===== config.mk =====
export PLATFORM = asap7
export DESIGN_NAME = ofm_write_scheduler
export DESIGN_NICKNAME = d
export VERILOG_FILES = /design/src/rtl/ofm_write_scheduler.sv
export SDC_FILE = /design/constraint.sdc
export NUM_CORES = 1
export LEC_CHECK = 0
export BUFFER_PORTS_ARGS = -buffer_cell BUFx2_ASAP7_75t_R
export CAP_MARGIN = 40
export CORE_MARGIN = 1
export CORE_UTILIZATION = 57
export CORNER = TC
export CTS_BUF_LIST = BUFx4_ASAP7_75t_R BUFx8_ASAP7_75t_R
export DETAILED_ROUTE_END_ITERATION = 6
export PLACE_DENSITY_LB_ADDON = 0.2
export SYNTH_ARGS = -nofsm -noshare
export SYNTH_HDL_FRONTEND = slang
export SYNTH_SLANG_ARGS = --single-unit

===== constraint.sdc =====
# times in ps, capacitances in fF
create_clock -name clk -period 490 [get_ports clk]
set_input_delay 0 -clock clk [delete_from_list [all_inputs] [get_ports clk]]
set_output_delay 0 -clock clk [all_outputs]
set_load 10 [all_outputs]

===== src/rtl/ofm_write_scheduler.sv =====
// ofm_write_scheduler: arbitrates the OFM buffer write port between conv write-back and softmax bursts.
// Define WRITE_SCHED_SM_PRIORITY_EN for fixed softmax priority on ties; default is round-robin.
module ofm_write_scheduler #(
    parameter int ADDR_WIDTH = 16,
    parameter int CONV_BURST = 4,
    parameter int SM_BURST   = 10
) (
    input  logic                  clk,
    input  logic                  rst,
    input  logic                  conv_req,
    input  logic [ADDR_WIDTH-1:0] conv_base,
    input  logic                  sm_req,
    input  logic [ADDR_WIDTH-1:0] sm_base,
    input  logic                  stall,
    output logic                  conv_grant,
    output logic                  sm_grant,
    output logic                  conv_done,
    output logic                  sm_done,
    output logic                  wr_en,
    output logic [ADDR_WIDTH-1:0] wr_addr,
    output logic [3:0]            wr_sel,
    output logic                  wr_src,
    output logic                  busy
);
    typedef enum logic [1:0] {IDLE, CONV_B, SM_B, DONE} state_t;
    localparam logic [3:0] CONV_LAST = 4'(CONV_BURST - 1);
    localparam logic [3:0] SM_LAST   = 4'(SM_BURST - 1);
    state_t                r_state, w_next;
    logic                  r_last_src, r_conv_grant, r_sm_grant, r_conv_done, r_sm_done;
    logic                  r_wr_en, r_wr_src, r_busy;
    logic [ADDR_WIDTH-1:0] r_wr_addr;
    logic [3:0]            r_wr_sel;
    logic                  w_acc, w_last, w_tie_sm, w_pick_sm, w_start;
    always_comb begin
        w_acc = r_wr_en && !stall;
        w_last = w_acc && (r_wr_sel == (r_wr_src ? SM_LAST : CONV_LAST));
`ifdef WRITE_SCHED_SM_PRIORITY_EN
        w_tie_sm = 1'b1;
`else
        w_tie_sm = !r_last_src;
`endif
        w_pick_sm = sm_req && (!conv_req || w_tie_sm);
        w_next = r_state;
        case (r_state)
            IDLE:         w_next = (conv_req || sm_req) ? (w_pick_sm ? SM_B : CONV_B) : IDLE;
            CONV_B, SM_B: w_next = w_last ? DONE : r_state;
            default:      w_next = IDLE;
        endcase
        w_start = (r_state == IDLE) && (w_next != IDLE);
    end
    always_ff @(posedge clk) begin
        if (rst) begin
            r_state      <= IDLE;
            r_last_src   <= 1'b1;
            r_conv_grant <= 1'b0;
            r_sm_grant   <= 1'b0;
            r_conv_done  <= 1'b0;
            r_sm_done    <= 1'b0;
            r_wr_en      <= 1'b0;
            r_wr_addr    <= '0;
            r_wr_sel     <= '0;
            r_wr_src     <= 1'b0;
            r_busy       <= 1'b0;
        end else begin
            r_state      <= w_next;
            r_conv_grant <= w_start && !w_pick_sm;
            r_sm_grant   <= w_start && w_pick_sm;
            r_conv_done  <= w_last && !r_wr_src;
            r_sm_done    <= w_last && r_wr_src;
            r_busy       <= w_next != IDLE;
            if (w_start) begin
                r_wr_en   <= 1'b1;
                r_wr_sel  <= '0;
                r_wr_src  <= w_pick_sm;
                r_wr_addr <= w_pick_sm ? sm_base : conv_base;
            end else if (w_last) begin
                r_wr_en    <= 1'b0;
                r_wr_sel   <= '0;
                r_last_src <= r_wr_src;
            end else if (w_acc) begin
                r_wr_sel  <= r_wr_sel + 4'd1;
                r_wr_addr <= r_wr_addr + ADDR_WIDTH'(1);
            end
        end
    end
    assign conv_grant = r_conv_grant;
    assign sm_grant   = r_sm_grant;
    assign conv_done  = r_conv_done;
    assign sm_done    = r_sm_done;
    assign wr_en      = r_wr_en;
    assign wr_addr    = r_wr_addr;
    assign wr_sel     = r_wr_sel;
    assign wr_src     = r_wr_src;
    assign busy       = r_busy;
endmodule


# After elaboration in Yosys (flattened, before gate mapping)
# Cells that the tools add are included.
totals:
  regBits: 30
  inputBits: 37
  word_cells: 52
op_classes:
  addsub: 2
  n_eq_ne: 4
  mux: 11
  n_bitwise: 1
  n_reduce_logical: 23
op_table:
  columns: ["operator", "count"]
  rows:
  - ["2-to-1 mux 16 bit", 4]
  - ["adder 16 x 1 -> 16 bit, second input constant", 1]
  - ["logical AND 1 bit", 8]
  - ["2-to-1 mux 2 bit", 3]
  - ["nonzero test 2 bit", 3]
  - ["logical NOT 1 bit", 5]
  - ["adder 4 x 1 -> 4 bit, second input constant", 1]
  - ["== test 4 bit", 1]
  - ["2-to-1 mux 4 bit", 1]
  - ["one-hot mux 2 bit (2 select lines)", 1]
  - ["AND reduction 2 bit", 2]
  - ["OR reduction 3 bit", 1]
  - ["== test 2 x 1 -> 1 bit, second input constant", 1]
  - ["== test 2 bit, second input constant", 1]
  - ["logical NOT 2 bit", 1]
  - ["logical OR 1 bit", 2]
  - ["2-to-1 mux 1 bit", 2]
  - ["inequality test 2 x 1 -> 1 bit, second input constant", 1]
  - ["OR reduction 2 bit", 1]
  - ["NOT 1 bit", 1]

# Longest topological paths before layout
# Gate-level depths: netlist of the first run.
logic_depth:
  depth_word: 10
  depth_mapped: 7
  ltp_nobuf: 6

# Worst setup path before layout of the first run
# No wires, ideal clock.
synth_path:
  path_kind: "register -> register"
  startpoint: "reg r_wr_src, in the netlist wr_src"
  endpoint: "reg r_wr_addr[7], in the netlist wr_addr[7]"
  setup_ps: 6.8
  t_arrival_ps: 299.6
  t_required_ps: 483.2
  slack_ps: 183.6
  stages_incl_launch_ff: 7
  n_path_buf: 0
  synth_period_minus_slack_ps: 306.4
  cell_sequence: "DFFHQNx1 > INVx1 > OR3x1 > AOI21x1 > OR3x1 > OR5x1 > OA211x2"
synth_between:
  elab_chain_len: 9
  elab_cells_between_ends: 11
  cone_classes: "2 x eq/ne; 4 x mux; 5 x reduce/logical"
synth_rtl:
  columns: ["element", "line_no", "rtl"]
  rows:
  - ["from (decl)", "30", "logic r_wr_en, r_wr_src, r_busy;"]
  - ["from (signal assigned)", "74", "r_wr_src <= w_pick_sm;"]
  - ["2-to-1 mux 4 bit *", "36", "w_last = w_acc && (r_wr_sel == (r_wr_src ? SM_LAST : CONV_LAST));"]
  - ["== test 4 bit *", "36", null]
  - ["logical AND 1 bit *", "36", null]
  - ["2-to-1 mux 2 bit", "46", "CONV_B, SM_B: w_next = w_last ? DONE : r_state;"]
  - ["one-hot mux 2 bit (2 select lines)", "44", "case (r_state)"]
  - ["nonzero test 2 bit", "49", "w_start = (r_state == IDLE) && (w_next != IDLE);"]
  - ["logical AND 1 bit", "49", null]
  - ["inequality test 2 x 1 -> 1 bit (no line) / nonzero test 2 bit (equally long branches)", null, null]
  - ["AND reduction 2 bit (no line)", null, null]
  - ["to (signal assigned)", "75", "r_wr_addr <= w_pick_sm ? sm_base : conv_base;"]
  - ["to (signal assigned)", "82", "r_wr_addr <= r_wr_addr + ADDR_WIDTH'(1);"]
  - ["to (decl)", "31", "logic [ADDR_WIDTH-1:0] r_wr_addr;"]
# Mark *: on every way between the ends. The rest lies on a longest branch, timed or not.
# A chain may end at the register's enable or synchronous reset.

# Final worst setup path of the first run
layout_path:
  startpoint: "reg r_wr_addr[5], in the netlist wr_addr[5]"
  endpoint: "reg r_wr_addr[11], in the netlist wr_addr[11]"
layout_between:
  elab_chain_len: 4
layout_rtl:
  columns: ["element", "line_no", "rtl"]
  rows:
  - ["adder 16 x 1 -> 16 bit", "82", null]
  - ["2-to-1 mux 16 bit", "80", "end else if (w_acc) begin"]
  - ["2-to-1 mux 16 bit", "76", "end else if (w_last) begin"]
  - ["2-to-1 mux 16 bit", "71", "if (w_start) begin"]
# Every way passes these cells. The select of a mux whose other input is x is not followed.

==> impl_metrics.toml, run 1 <==
[status]
status = "completed"

[yosys]
netlist_area_um2 = 25.73
synth_top_cell_area_share = 0.3399
synth_compound_area_frac = 0.2317
synth_fa_ha_area_frac = 0
ys_warn_count = 1
synth_simple_gate_area_frac = 0.2963
yosysSeqAreaShare = 0.3399
yosys-top-cells-area = "DFFHQNx1 34%, AND2x2 9.2%, AO21x1 6.5%, OA21x2 6.3%, INVx1 5.4%"
avgSynthCellArea_um2 = 0.1175
synth_xor_area_frac = 0.05722
async_flop_share = 0
synth_comb_area_leader = "simple AND/OR/NAND/NOR gates"
yosys.area.top_type = "DFFHQNx1"
synth_ff_type = "DFFHQNx1"
syn_inst = 219
yosysMostFrequentCell = "INVx1"
synthTopCellsByCount = "32 x INVx1, 30 x DFFHQNx1, 27 x AND2x2, 19 x AO21x1"
synth_seq_cells = 30
synth_cell_types = 24
synth.net_count = 256

[detailed_routing]
wirelength_um = 550
drt_iter0_markers = 66
via_count = 2177
wl_per_cell_um = 1.590
drtAntennaViolNets = 0
dr.pass1.iters = 2
routed_via_density = 6.292
drc = 0

[place]
dp_hpwl_um = 411.1
place_area_um2 = 31.20
place_congestion = 0.5138
portBuffers = 63
dp_slack_ps = 189.1
dpl.cell_count = 323

[cts]
cts_max_path_buffers = 2
cts.sinks = 30
numCtsBuffers = 5
htree_levels = 2
root_buffer = "BUFx4"
clkTransAtPathRegs_ps = 20
cts_tree = "built"
insertion_delay_ps = 55
postCtsSetupBuffers = 0

[setup_path]
required_ps = 541
critPathMaxFanout = 5
worstSetupStartpointType = "flop"
path_class = "reg2reg"
cp_data_arrival_time_ps = 357
end_kind = "flop"

[run]
maxCapViolCount = 0

[finish]
final_util = 0.7666
diodes = 0
final_cells = 346
nNetsFinal = 334
drive_above_1_share = 0.5168
area_delta_synth_final_pct = 28.21
final_area_um2 = 32.99

[timing]
fmax_mhz = 3267
final_max_slew_viol_count = 0
fin_skew_ps = 3.360
tightest_slew_ps = 134.7
holdWs_ps = 0.04481
tns_ps = 0
min_period_over_period = 0.6248
finalSetupViolCount = 0
max-slew-margin-rel = 0.5789
rsz0062_at_grt = "no"
worst_slack_ps = 183.9
fin_crit_ps = 306.1
hold_viol = 0

[global_routing]
grt.overflow.total = 0
grt_max_degree = 20
grt_pass1_wl_um = 910
grt.total_usage = 0.09294
grt_pass1_vias = 2094

[power_and_ir_drop]
power.share.clock = 0.215
switching_share = 0.3715
power_frac_seq = 0.417
p_int_uw = 134.7
p_leak_nw = 28.91
power.switching_uw = 79.65
power_density_nw_per_um2 = 6498
power_uw = 214.4
pwr-share-comb = 0.368
ir_drop_uv = 1524

[die]
std_cell_rows = 24
die_area_um2 = 76.02
core_um2 = 43.04
die_x_um = 8.719
ios = 64
die_h_um = 8.719
initial_core_util = 0.5979

[hold_path]
min-delay-path-class = "in2reg"
[layout by cell type (no fill, tap or decap), types with 2 or more instances in the layout]
cell type,instances
DFFHQNx1,30
OR4x2,3
OA211x2,5
OA21x2,16
OR5x1,3
INVx2,2
BUFx2,78
AO32x1,4
AND3x1,9
AO21x1,19
OAI21x1,9
OR4x1,3
OR3x2,2
NAND2x1,9
NOR2x1,5
AND3x2,2
XNOR2x2,7
INVx1,32
OR2x2,5
BUFx4,5
AND2x2,27
OR3x1,16
AOI21x1,3
XNOR2x1,2
[worst paths after layout]
| path | depth (start not counted) | slack [ps] | from | end |
|---|---|---|---|---|
| worst max-delay path | 6 | 184 | wr_addr[5] | wr_addr[11] |
| worst min-delay path | 4 | 0.04 | sm_base[2] | wr_addr[2] |
| worst max register to register | 6 | 184 | wr_addr[5] | wr_addr[11] |
| worst min register to register | 2 | 71 | wr_sel[2] | wr_sel[2] |
[logic make-up after synthesis]
logic type | after synthesis
AO/OA/AOI/OAI | 57
AND/OR/NAND/NOR | 84
flip-flops | 30
buffers and inverters | 39
XOR/XNOR | 9
[registers in the layout, indices dropped and copies added, names as in the netlist]
register	count
r_last_src	1
conv_grant	1
busy	1
wr_en	1
sm_grant	1
conv_done	1
wr_addr	16
wr_sel	4
wr_src	1
sm_done	1
r_state	2
[what timing repair did]
item | CTS | global route
hold endpoints to repair | 9 | 1
gates resized for setup | 0 | 0
hold buffers | 14 | 1
[power by group through the flow]
stage / clock [mW] / combinational, mW / sequential (mW)
finish: 0.0462 / 0.0789 / 0.0893
global route: 0.0491 / 0.0819 / 0.0898
CTS: 0.0466 / 0.0788 / 0.0893
detailed placement: 0 / 0.0760 / 0.0921
global placement: 0 / 0.0757 / 0.0920
floorplan: 0 / 0.0618 / 0.0912
[critical path: stages, from the launching register on]
cell      delay [ps]
DFFHQNx1          65
OR3x1             46
OR4x1             52
OR3x1             33
OR3x2             46
OR4x1             41
AND3x2            18
[metal layers]
| metal | vias up | global-route usage | routed length (um) |
|---|---|---|---|
| M1 | 892 | - | - |
| M2 | 1095 | 0.1865 | 193 |
| M3 | 160 | 0.1862 | 257 |
| M4 | 30 | 0.04397 | 72 |
| M5 | 0 | 0.03591 | 27 |
| M6 | 0 | 0 | 0 |
| M7 | - | 0 | 0 |
[layout make-up]
cell class,count,area [um2]
clock inverter,3,0.1895
fill,221,10.05
sequential,30,8.748
timing repair buffer,78,5.686
multi-input combinational,150,15.06
inverter,32,1.400
clock buffer,5,0.5103
tap,48,1.400
(Power assumes the default switching activity.)
==> inputs of run 2 (changes only) <==
--- a/config.mk
+++ b/config.mk
@@ -8,7 +8,7 @@
 export BUFFER_PORTS_ARGS = -buffer_cell BUFx2_ASAP7_75t_R
 export CAP_MARGIN = 40
 export CORE_MARGIN = 1
-export CORE_UTILIZATION = 57
+export CORE_UTILIZATION = 48
 export CORNER = TC
 export CTS_BUF_LIST = BUFx4_ASAP7_75t_R BUFx8_ASAP7_75t_R
 export DETAILED_ROUTE_END_ITERATION = 6
==> constraint.sdc (replaced) <==
# times in ps, capacitances in fF
create_clock -name clk -period 246 [get_ports clk]
set_input_delay 0 -clock clk [delete_from_list [all_inputs] [get_ports clk]]
set_output_delay 0 -clock clk [all_outputs]
set_load 10 [all_outputs]
==> impl_metrics.toml, run 2 (synthesized netlist as in run 1, its figures left out) <==
[hold_path]
min-delay-path-class = "in2reg"
hold_path_depth = 5

[detailed_routing]
wirelength_um = 604
routed_via_density = 6.144
drc = 0
dr.pass1.iters = 4
routed-wl-m4_um = 66
wl_m2_um = 230
drtAntennaViolNets = 0
drt_iter0_markers = 42
wl_per_cell_um = 1.529
via_count = 2427
dr_wl_m3_um = 283

[power_and_ir_drop]
power.share.clock = 0.261
power_uw = 482.4
p_leak_nw = 37.84
switching_share = 0.3330
power.switching_uw = 160.7
power_density_nw_per_um2 = 12810
power_frac_seq = 0.356
pwr-share-comb = 0.383
ir_drop_uv = 3231
p_int_uw = 321.7

[place]
dp_hpwl_um = 464
place_congestion = 0.5062
portBuffers = 63
dpl.cell_count = 363

[setup_path]
ff2ff_path_depth = 6
end_kind = "flop"
worstSetupStartpointType = "flop"
required_ps = 297
path_class = "reg2reg"
cp_data_arrival_time_ps = 329
critPathMaxFanout = 5

[die]
std_cell_rows = 26
core_um2 = 51.18
initial_core_util = 0.5029
die_h_um = 9.322
ios = 64
die_area_um2 = 86.90
die_x_um = 9.322

[cts]
numCtsBuffers = 5
htree_levels = 2
cts_max_path_buffers = 2
root_buffer = "BUFx4"
insertion_delay_ps = 55
clkTransAtPathRegs_ps = 20
cts.sinks = 30
cts_tree = "built"

[timing]
finalSetupViolCount = 14
fin_crit_ps = 278.0
max-slew-margin-rel = 0.7124
tightest_slew_ps = 92.05
rsz0062_at_grt = "yes"
fin_skew_ps = 3.895
worst_slack_ps = -31.98
hold_viol = 0
final_max_slew_viol_count = 0
min_period_over_period = 1.130
fmax_mhz = 3597

[finish]
final_cells = 395
nNetsFinal = 379
largest_reg_flops = 16
area_delta_synth_final_pct = 46.34
drive_above_1_share = 0.5977
diodes = 0
mostFrequentLayoutCells = "77 x BUFx2, 44 x BUFx3, 30 x DFFHQNx1, 28 x INVx1, 27 x AND2x2"
final_util = 0.7359
final_common_cell = "BUFx2"

[global_routing]
grt_pass1_vias = 2270
grt_pass1_wl_um = 963
grt.overflow.total = 0
grt_max_degree = 18
grt.total_usage = 0.08584

[status]
violations = "setup timing"
status = "finished, violations left"

[run]
maxCapViolCount = 0
==> run 2: cell types whose count changed in the layout (fill, tap and decap cells not counted), moves of 2 or more <==
| cell | change |
|---|---|
| BUFx6f | +2 |
| BUFx3 | +44 |
| BUFx8 | +3 |
| INVx1 | -4 |
==> run 2: power groups by stage <==
stage,clock [mW],sequential [mW],combinational (mW)
2_1_floorplan,0,0.182,0.124
3_3_place_gp,0,0.177,0.176
3_5_place_dp,0,0.177,0.177
4_1_cts,0.126,0.172,0.183
5_1_grt,0.131,0.172,0.192
6_report,0.126,0.172,0.185
==> run 2: final timing paths <==
| check | from | endpoint | slack (ps) |
|---|---|---|---|
| worst max-delay path | wr_addr[3] | wr_addr[12] | -32 |
| worst max register to register | wr_addr[3] | wr_addr[12] | -32 |
| worst min-delay path | sm_base[13] | wr_addr[13] | 0.9 |
| worst min register to register | wr_addr[15] | wr_addr[15] | 81 |
==> run 2: layout make-up <==
class	count	area, um2
clock buffers	8	1.035
fillers	285	13.52
flip-flops and latches	30	8.748
well taps	52	1.516
multi-input cells	150	15.13
repair buffers	123	9.754
inverters	32	1.473
==> run 2: metrics by stage <==
| step | hold WS [ps] | cell area, um2 | setup slack (ps) | setup TNS [ps] |
|---|---|---|---|---|
| final | 0.9350 | 37.66 | -31.98 | -242.2 |
| after global routing | 0.7439 | 37.66 | -39.38 | -320.9 |
| after CTS | 0.2293 | 37.09 | -33.54 | -206.2 |
| after detailed placement | 23.21 | 34.61 | -38.55 | -206.0 |
| after global placement | 22.99 | 34.61 | -32.23 | -182.0 |
| after floorplan | 19.85 | 25.94 | -41.37 | -394.8 |
==> run 2: what timing repair did <==
| item | in CTS | in global routing |
|---|---|---|
| gates cloned | 0 | 0 |
| setup buffers | 5 | 5 |
| pin swaps | 16 | 15 |
| endpoints found under the setup margin | 11 | 16 |
| resized for setup | 2 | 1 |
| hold endpoints to repair | 10 | 1 |
| hold buffers | 13 | 1 |
==> run 2: critical path: stages, from the launching register on <==
cell and delay [ps]:
DFFHQNx1 55, OR3x1 43, OR4x1 43, OR3x1 31, OR3x2 44, OR4x1 40, AND3x2 18
==> run 2: metal layers <==
metal  part of all wire  track usage  up-vias
M1                    -            -      981
M2                 0.38       0.1896     1270
M3                 0.47       0.1643      139
M4                 0.11      0.03844       37
M5                0.040      0.02741        0
M6                    0            0        0
M7                    0            0        -
==> inputs of run 3 (changes only) <==
--- a/config.mk
+++ b/config.mk
@@ -5,10 +5,11 @@
 export SDC_FILE = /design/constraint.sdc
 export NUM_CORES = 1
 export LEC_CHECK = 0
+export ABC_AREA = 1
 export BUFFER_PORTS_ARGS = -buffer_cell BUFx2_ASAP7_75t_R
 export CAP_MARGIN = 40
 export CORE_MARGIN = 1
-export CORE_UTILIZATION = 48
+export CORE_UTILIZATION = 50
 export CORNER = TC
 export CTS_BUF_LIST = BUFx4_ASAP7_75t_R BUFx8_ASAP7_75t_R
 export DETAILED_ROUTE_END_ITERATION = 6
==> impl_metrics.toml, run 3 <==
[status]
status = "finished, violations left"
violations = "setup timing"

[setup_path]
end_kind = "flop"
path_class = "reg2reg"
required_ps = 294
ff2ff_path_depth = 10
critPathMaxFanout = 8
worstSetupStartpointType = "flop"
cp_data_arrival_time_ps = 331

[timing]
hold_viol = 0
tightest_slew_ps = 129.4
final_max_slew_viol_count = 0
fmax_mhz = 3531
rsz0062_at_grt = "yes"
fin_crit_ps = 283.2
max-slew-margin-rel = 0.5955
finalSetupViolCount = 23
fin_skew_ps = 2.883
min_period_over_period = 1.151
worst_slack_ps = -37.23
tns_ps = -736.9

[power_and_ir_drop]
power.share.clock = 0.235
power_density_nw_per_um2 = 12040
pwr-share-comb = 0.447
p_leak_nw = 42.96
power_uw = 548.3
p_int_uw = 340.4
switching_share = 0.3790
power.switching_uw = 207.8
power_frac_seq = 0.318
ir_drop_uv = 3898

[yosys]
synthTopCellsByCount = "39 x AOI21x1, 36 x INVx1, 34 x NAND2x1, 33 x NOR2x1, 30 x DFFHQNx1"
synth_top_cell_area_share = 0.2738
yosysSeqAreaShare = 0.2738
synth_compound_area_frac = 0.2597
yosys.area.top_type = "DFFHQNx1"
yosysMostFrequentCell = "AOI21x1"
syn_inst = 279
synth_ff_type = "DFFHQNx1"
yosys-top-cells-area = "DFFHQNx1 27%, AOI21x1 14%, NAND2x1 9.3%, NOR2x1 9.0%, OAI21x1 5.8%"
synth.net_count = 316
avgSynthCellArea_um2 = 0.1145
synth_simple_gate_area_frac = 0.3282
synth_cell_types = 25
synth_fa_ha_area_frac = 0
async_flop_share = 0
synth_comb_area_leader = "simple AND/OR/NAND/NOR gates"
synth_seq_cells = 30
synth_xor_area_frac = 0.05021
ys_warn_count = 1
netlist_area_um2 = 31.95

[hold_path]
min-delay-path-class = "in2reg"
hold_path_depth = 6

[place]
place_congestion = 0.5297
dp_hpwl_um = 556.8
place_area_um2 = 42.03
portBuffers = 63
dp_slack_ps = -42.08

[die]
std_cell_rows = 29
core_um2 = 62.15
die_x_um = 9.993
initial_core_util = 0.5140
die_area_um2 = 99.86
die_h_um = 9.993
ios = 64

[detailed_routing]
routed_via_density = 5.839
drtAntennaViolNets = 0
wirelength_um = 717
drt_iter0_markers = 36
via_count = 2762
drc = 0
wl_per_cell_um = 1.516
dr.pass1.iters = 4

[finish]
final_util = 0.7326
nNetsFinal = 451
multiInputGateArea_um2 = 20.67
diodes = 0
area_delta_synth_final_pct = 42.54
largest_reg_flops = 16
drive_above_1_share = 0.4699
final_common_cell = "BUFx2"
final_area_um2 = 45.53
fillers = 356
register_area_um2 = 8.748
mostFrequentLayoutCells = "82 x BUFx2, 49 x BUFx3, 39 x AOI21x1, 35 x INVx1"

[global_routing]
grt_max_degree = 18
grt_pass1_wl_um = 1181
grt_pass1_vias = 2805
grt.overflow.total = 0
grt.total_usage = 0.09279

[cts]
insertion_delay_ps = 54
cts_tree = "built"
htree_levels = 2
cts_max_path_buffers = 2
cts.sinks = 30
numCtsBuffers = 5
clkTransAtPathRegs_ps = 20
root_buffer = "BUFx4"

[run]
maxCapViolCount = 0
## run 3: cell count changes in the layout (fill, tap and decap cells not counted), moves of 9 or more
cell	before	now
XOR2x2	0	9
NOR2x1	5	31
OA21x2	16	3
NAND2x1	8	31
AOI21x1	3	39
OR3x1	16	4
## run 3: worst paths after layout
path	startpoint	slack, ps	end
worst max-delay path	wr_src	-37	wr_addr[4]
worst min-delay path	conv_base[9]	2	wr_addr[9]
worst max register to register	wr_src	-37	wr_addr[4]
worst min register to register	wr_addr[15]	77	wr_addr[15]
## run 3: layout make-up
class	instances	share of cell area
multi-input cells	197	0.4541
flip-flops and latches	30	0.1921
clock buffers	8	0.02273
inverters	41	0.04291
well taps	58	0.03714
repair buffers	139	0.2510
## run 3: power groups by stage
| stage | sequential, mW | combinational, mW | clock (mW) |
|---|---|---|---|
| floorplan | 0.181 | 0.167 | 0 |
| global placement | 0.180 | 0.230 | 0 |
| detailed placement | 0.180 | 0.232 | 0 |
| CTS | 0.174 | 0.244 | 0.130 |
| global route | 0.175 | 0.254 | 0.134 |
| finish | 0.174 | 0.245 | 0.129 |
## run 3: routing by layer
metal / track usage / vias to the layer above / share of wire / wire (um)
M2: 0.1734 / 1441 / 0.35 / 248
M4: 0.02876 / 47 / 0.079 / 57
M3: 0.2049 / 122 / 0.52 / 371
M5: 0.03985 / 0 / 0.056 / 40
M1: - / 1152 / - / -
M6: 0 / 0 / 0 / 0
M7: 0 / - / 0 / 0
## run 3: cell families after synthesis
kind of cell,after synthesis
AOI/OAI and AO/OA,76
xor gates and xnor gates,10
buffers and inverters,52
DFF,30
and+or+nand+nor,111
## run 3: per-stage QoR
stage               std cells  hold WS [ps]
floorplan                 279         17.44
CTS                       471         1.616
finish                    473         1.992
global route              473         3.324
detailed placement        439         46.66
global placement          439         46.14
## run 3: repair_timing
action / in CTS / in global routing
gates resized for setup: 7 / 0
endpoints found under the hold margin: 16 / 0
hold buffers: 19 / 0
pin swaps: 12 / 5
setup buffers: 5 / 4
endpoints found under the setup margin: 23 / 24
## run 3: critical path, cell delays in order, from the launching register on
cell      delay [ps]
DFFHQNx1          69
NOR2x1            19
NAND2x1           15
NAND2x1           19
AOI21x1           17
OAI21x1           14
OAI21x1           37
BUFx3             41
NOR2x1            18
AOI21x1           16
AOI21x1           10
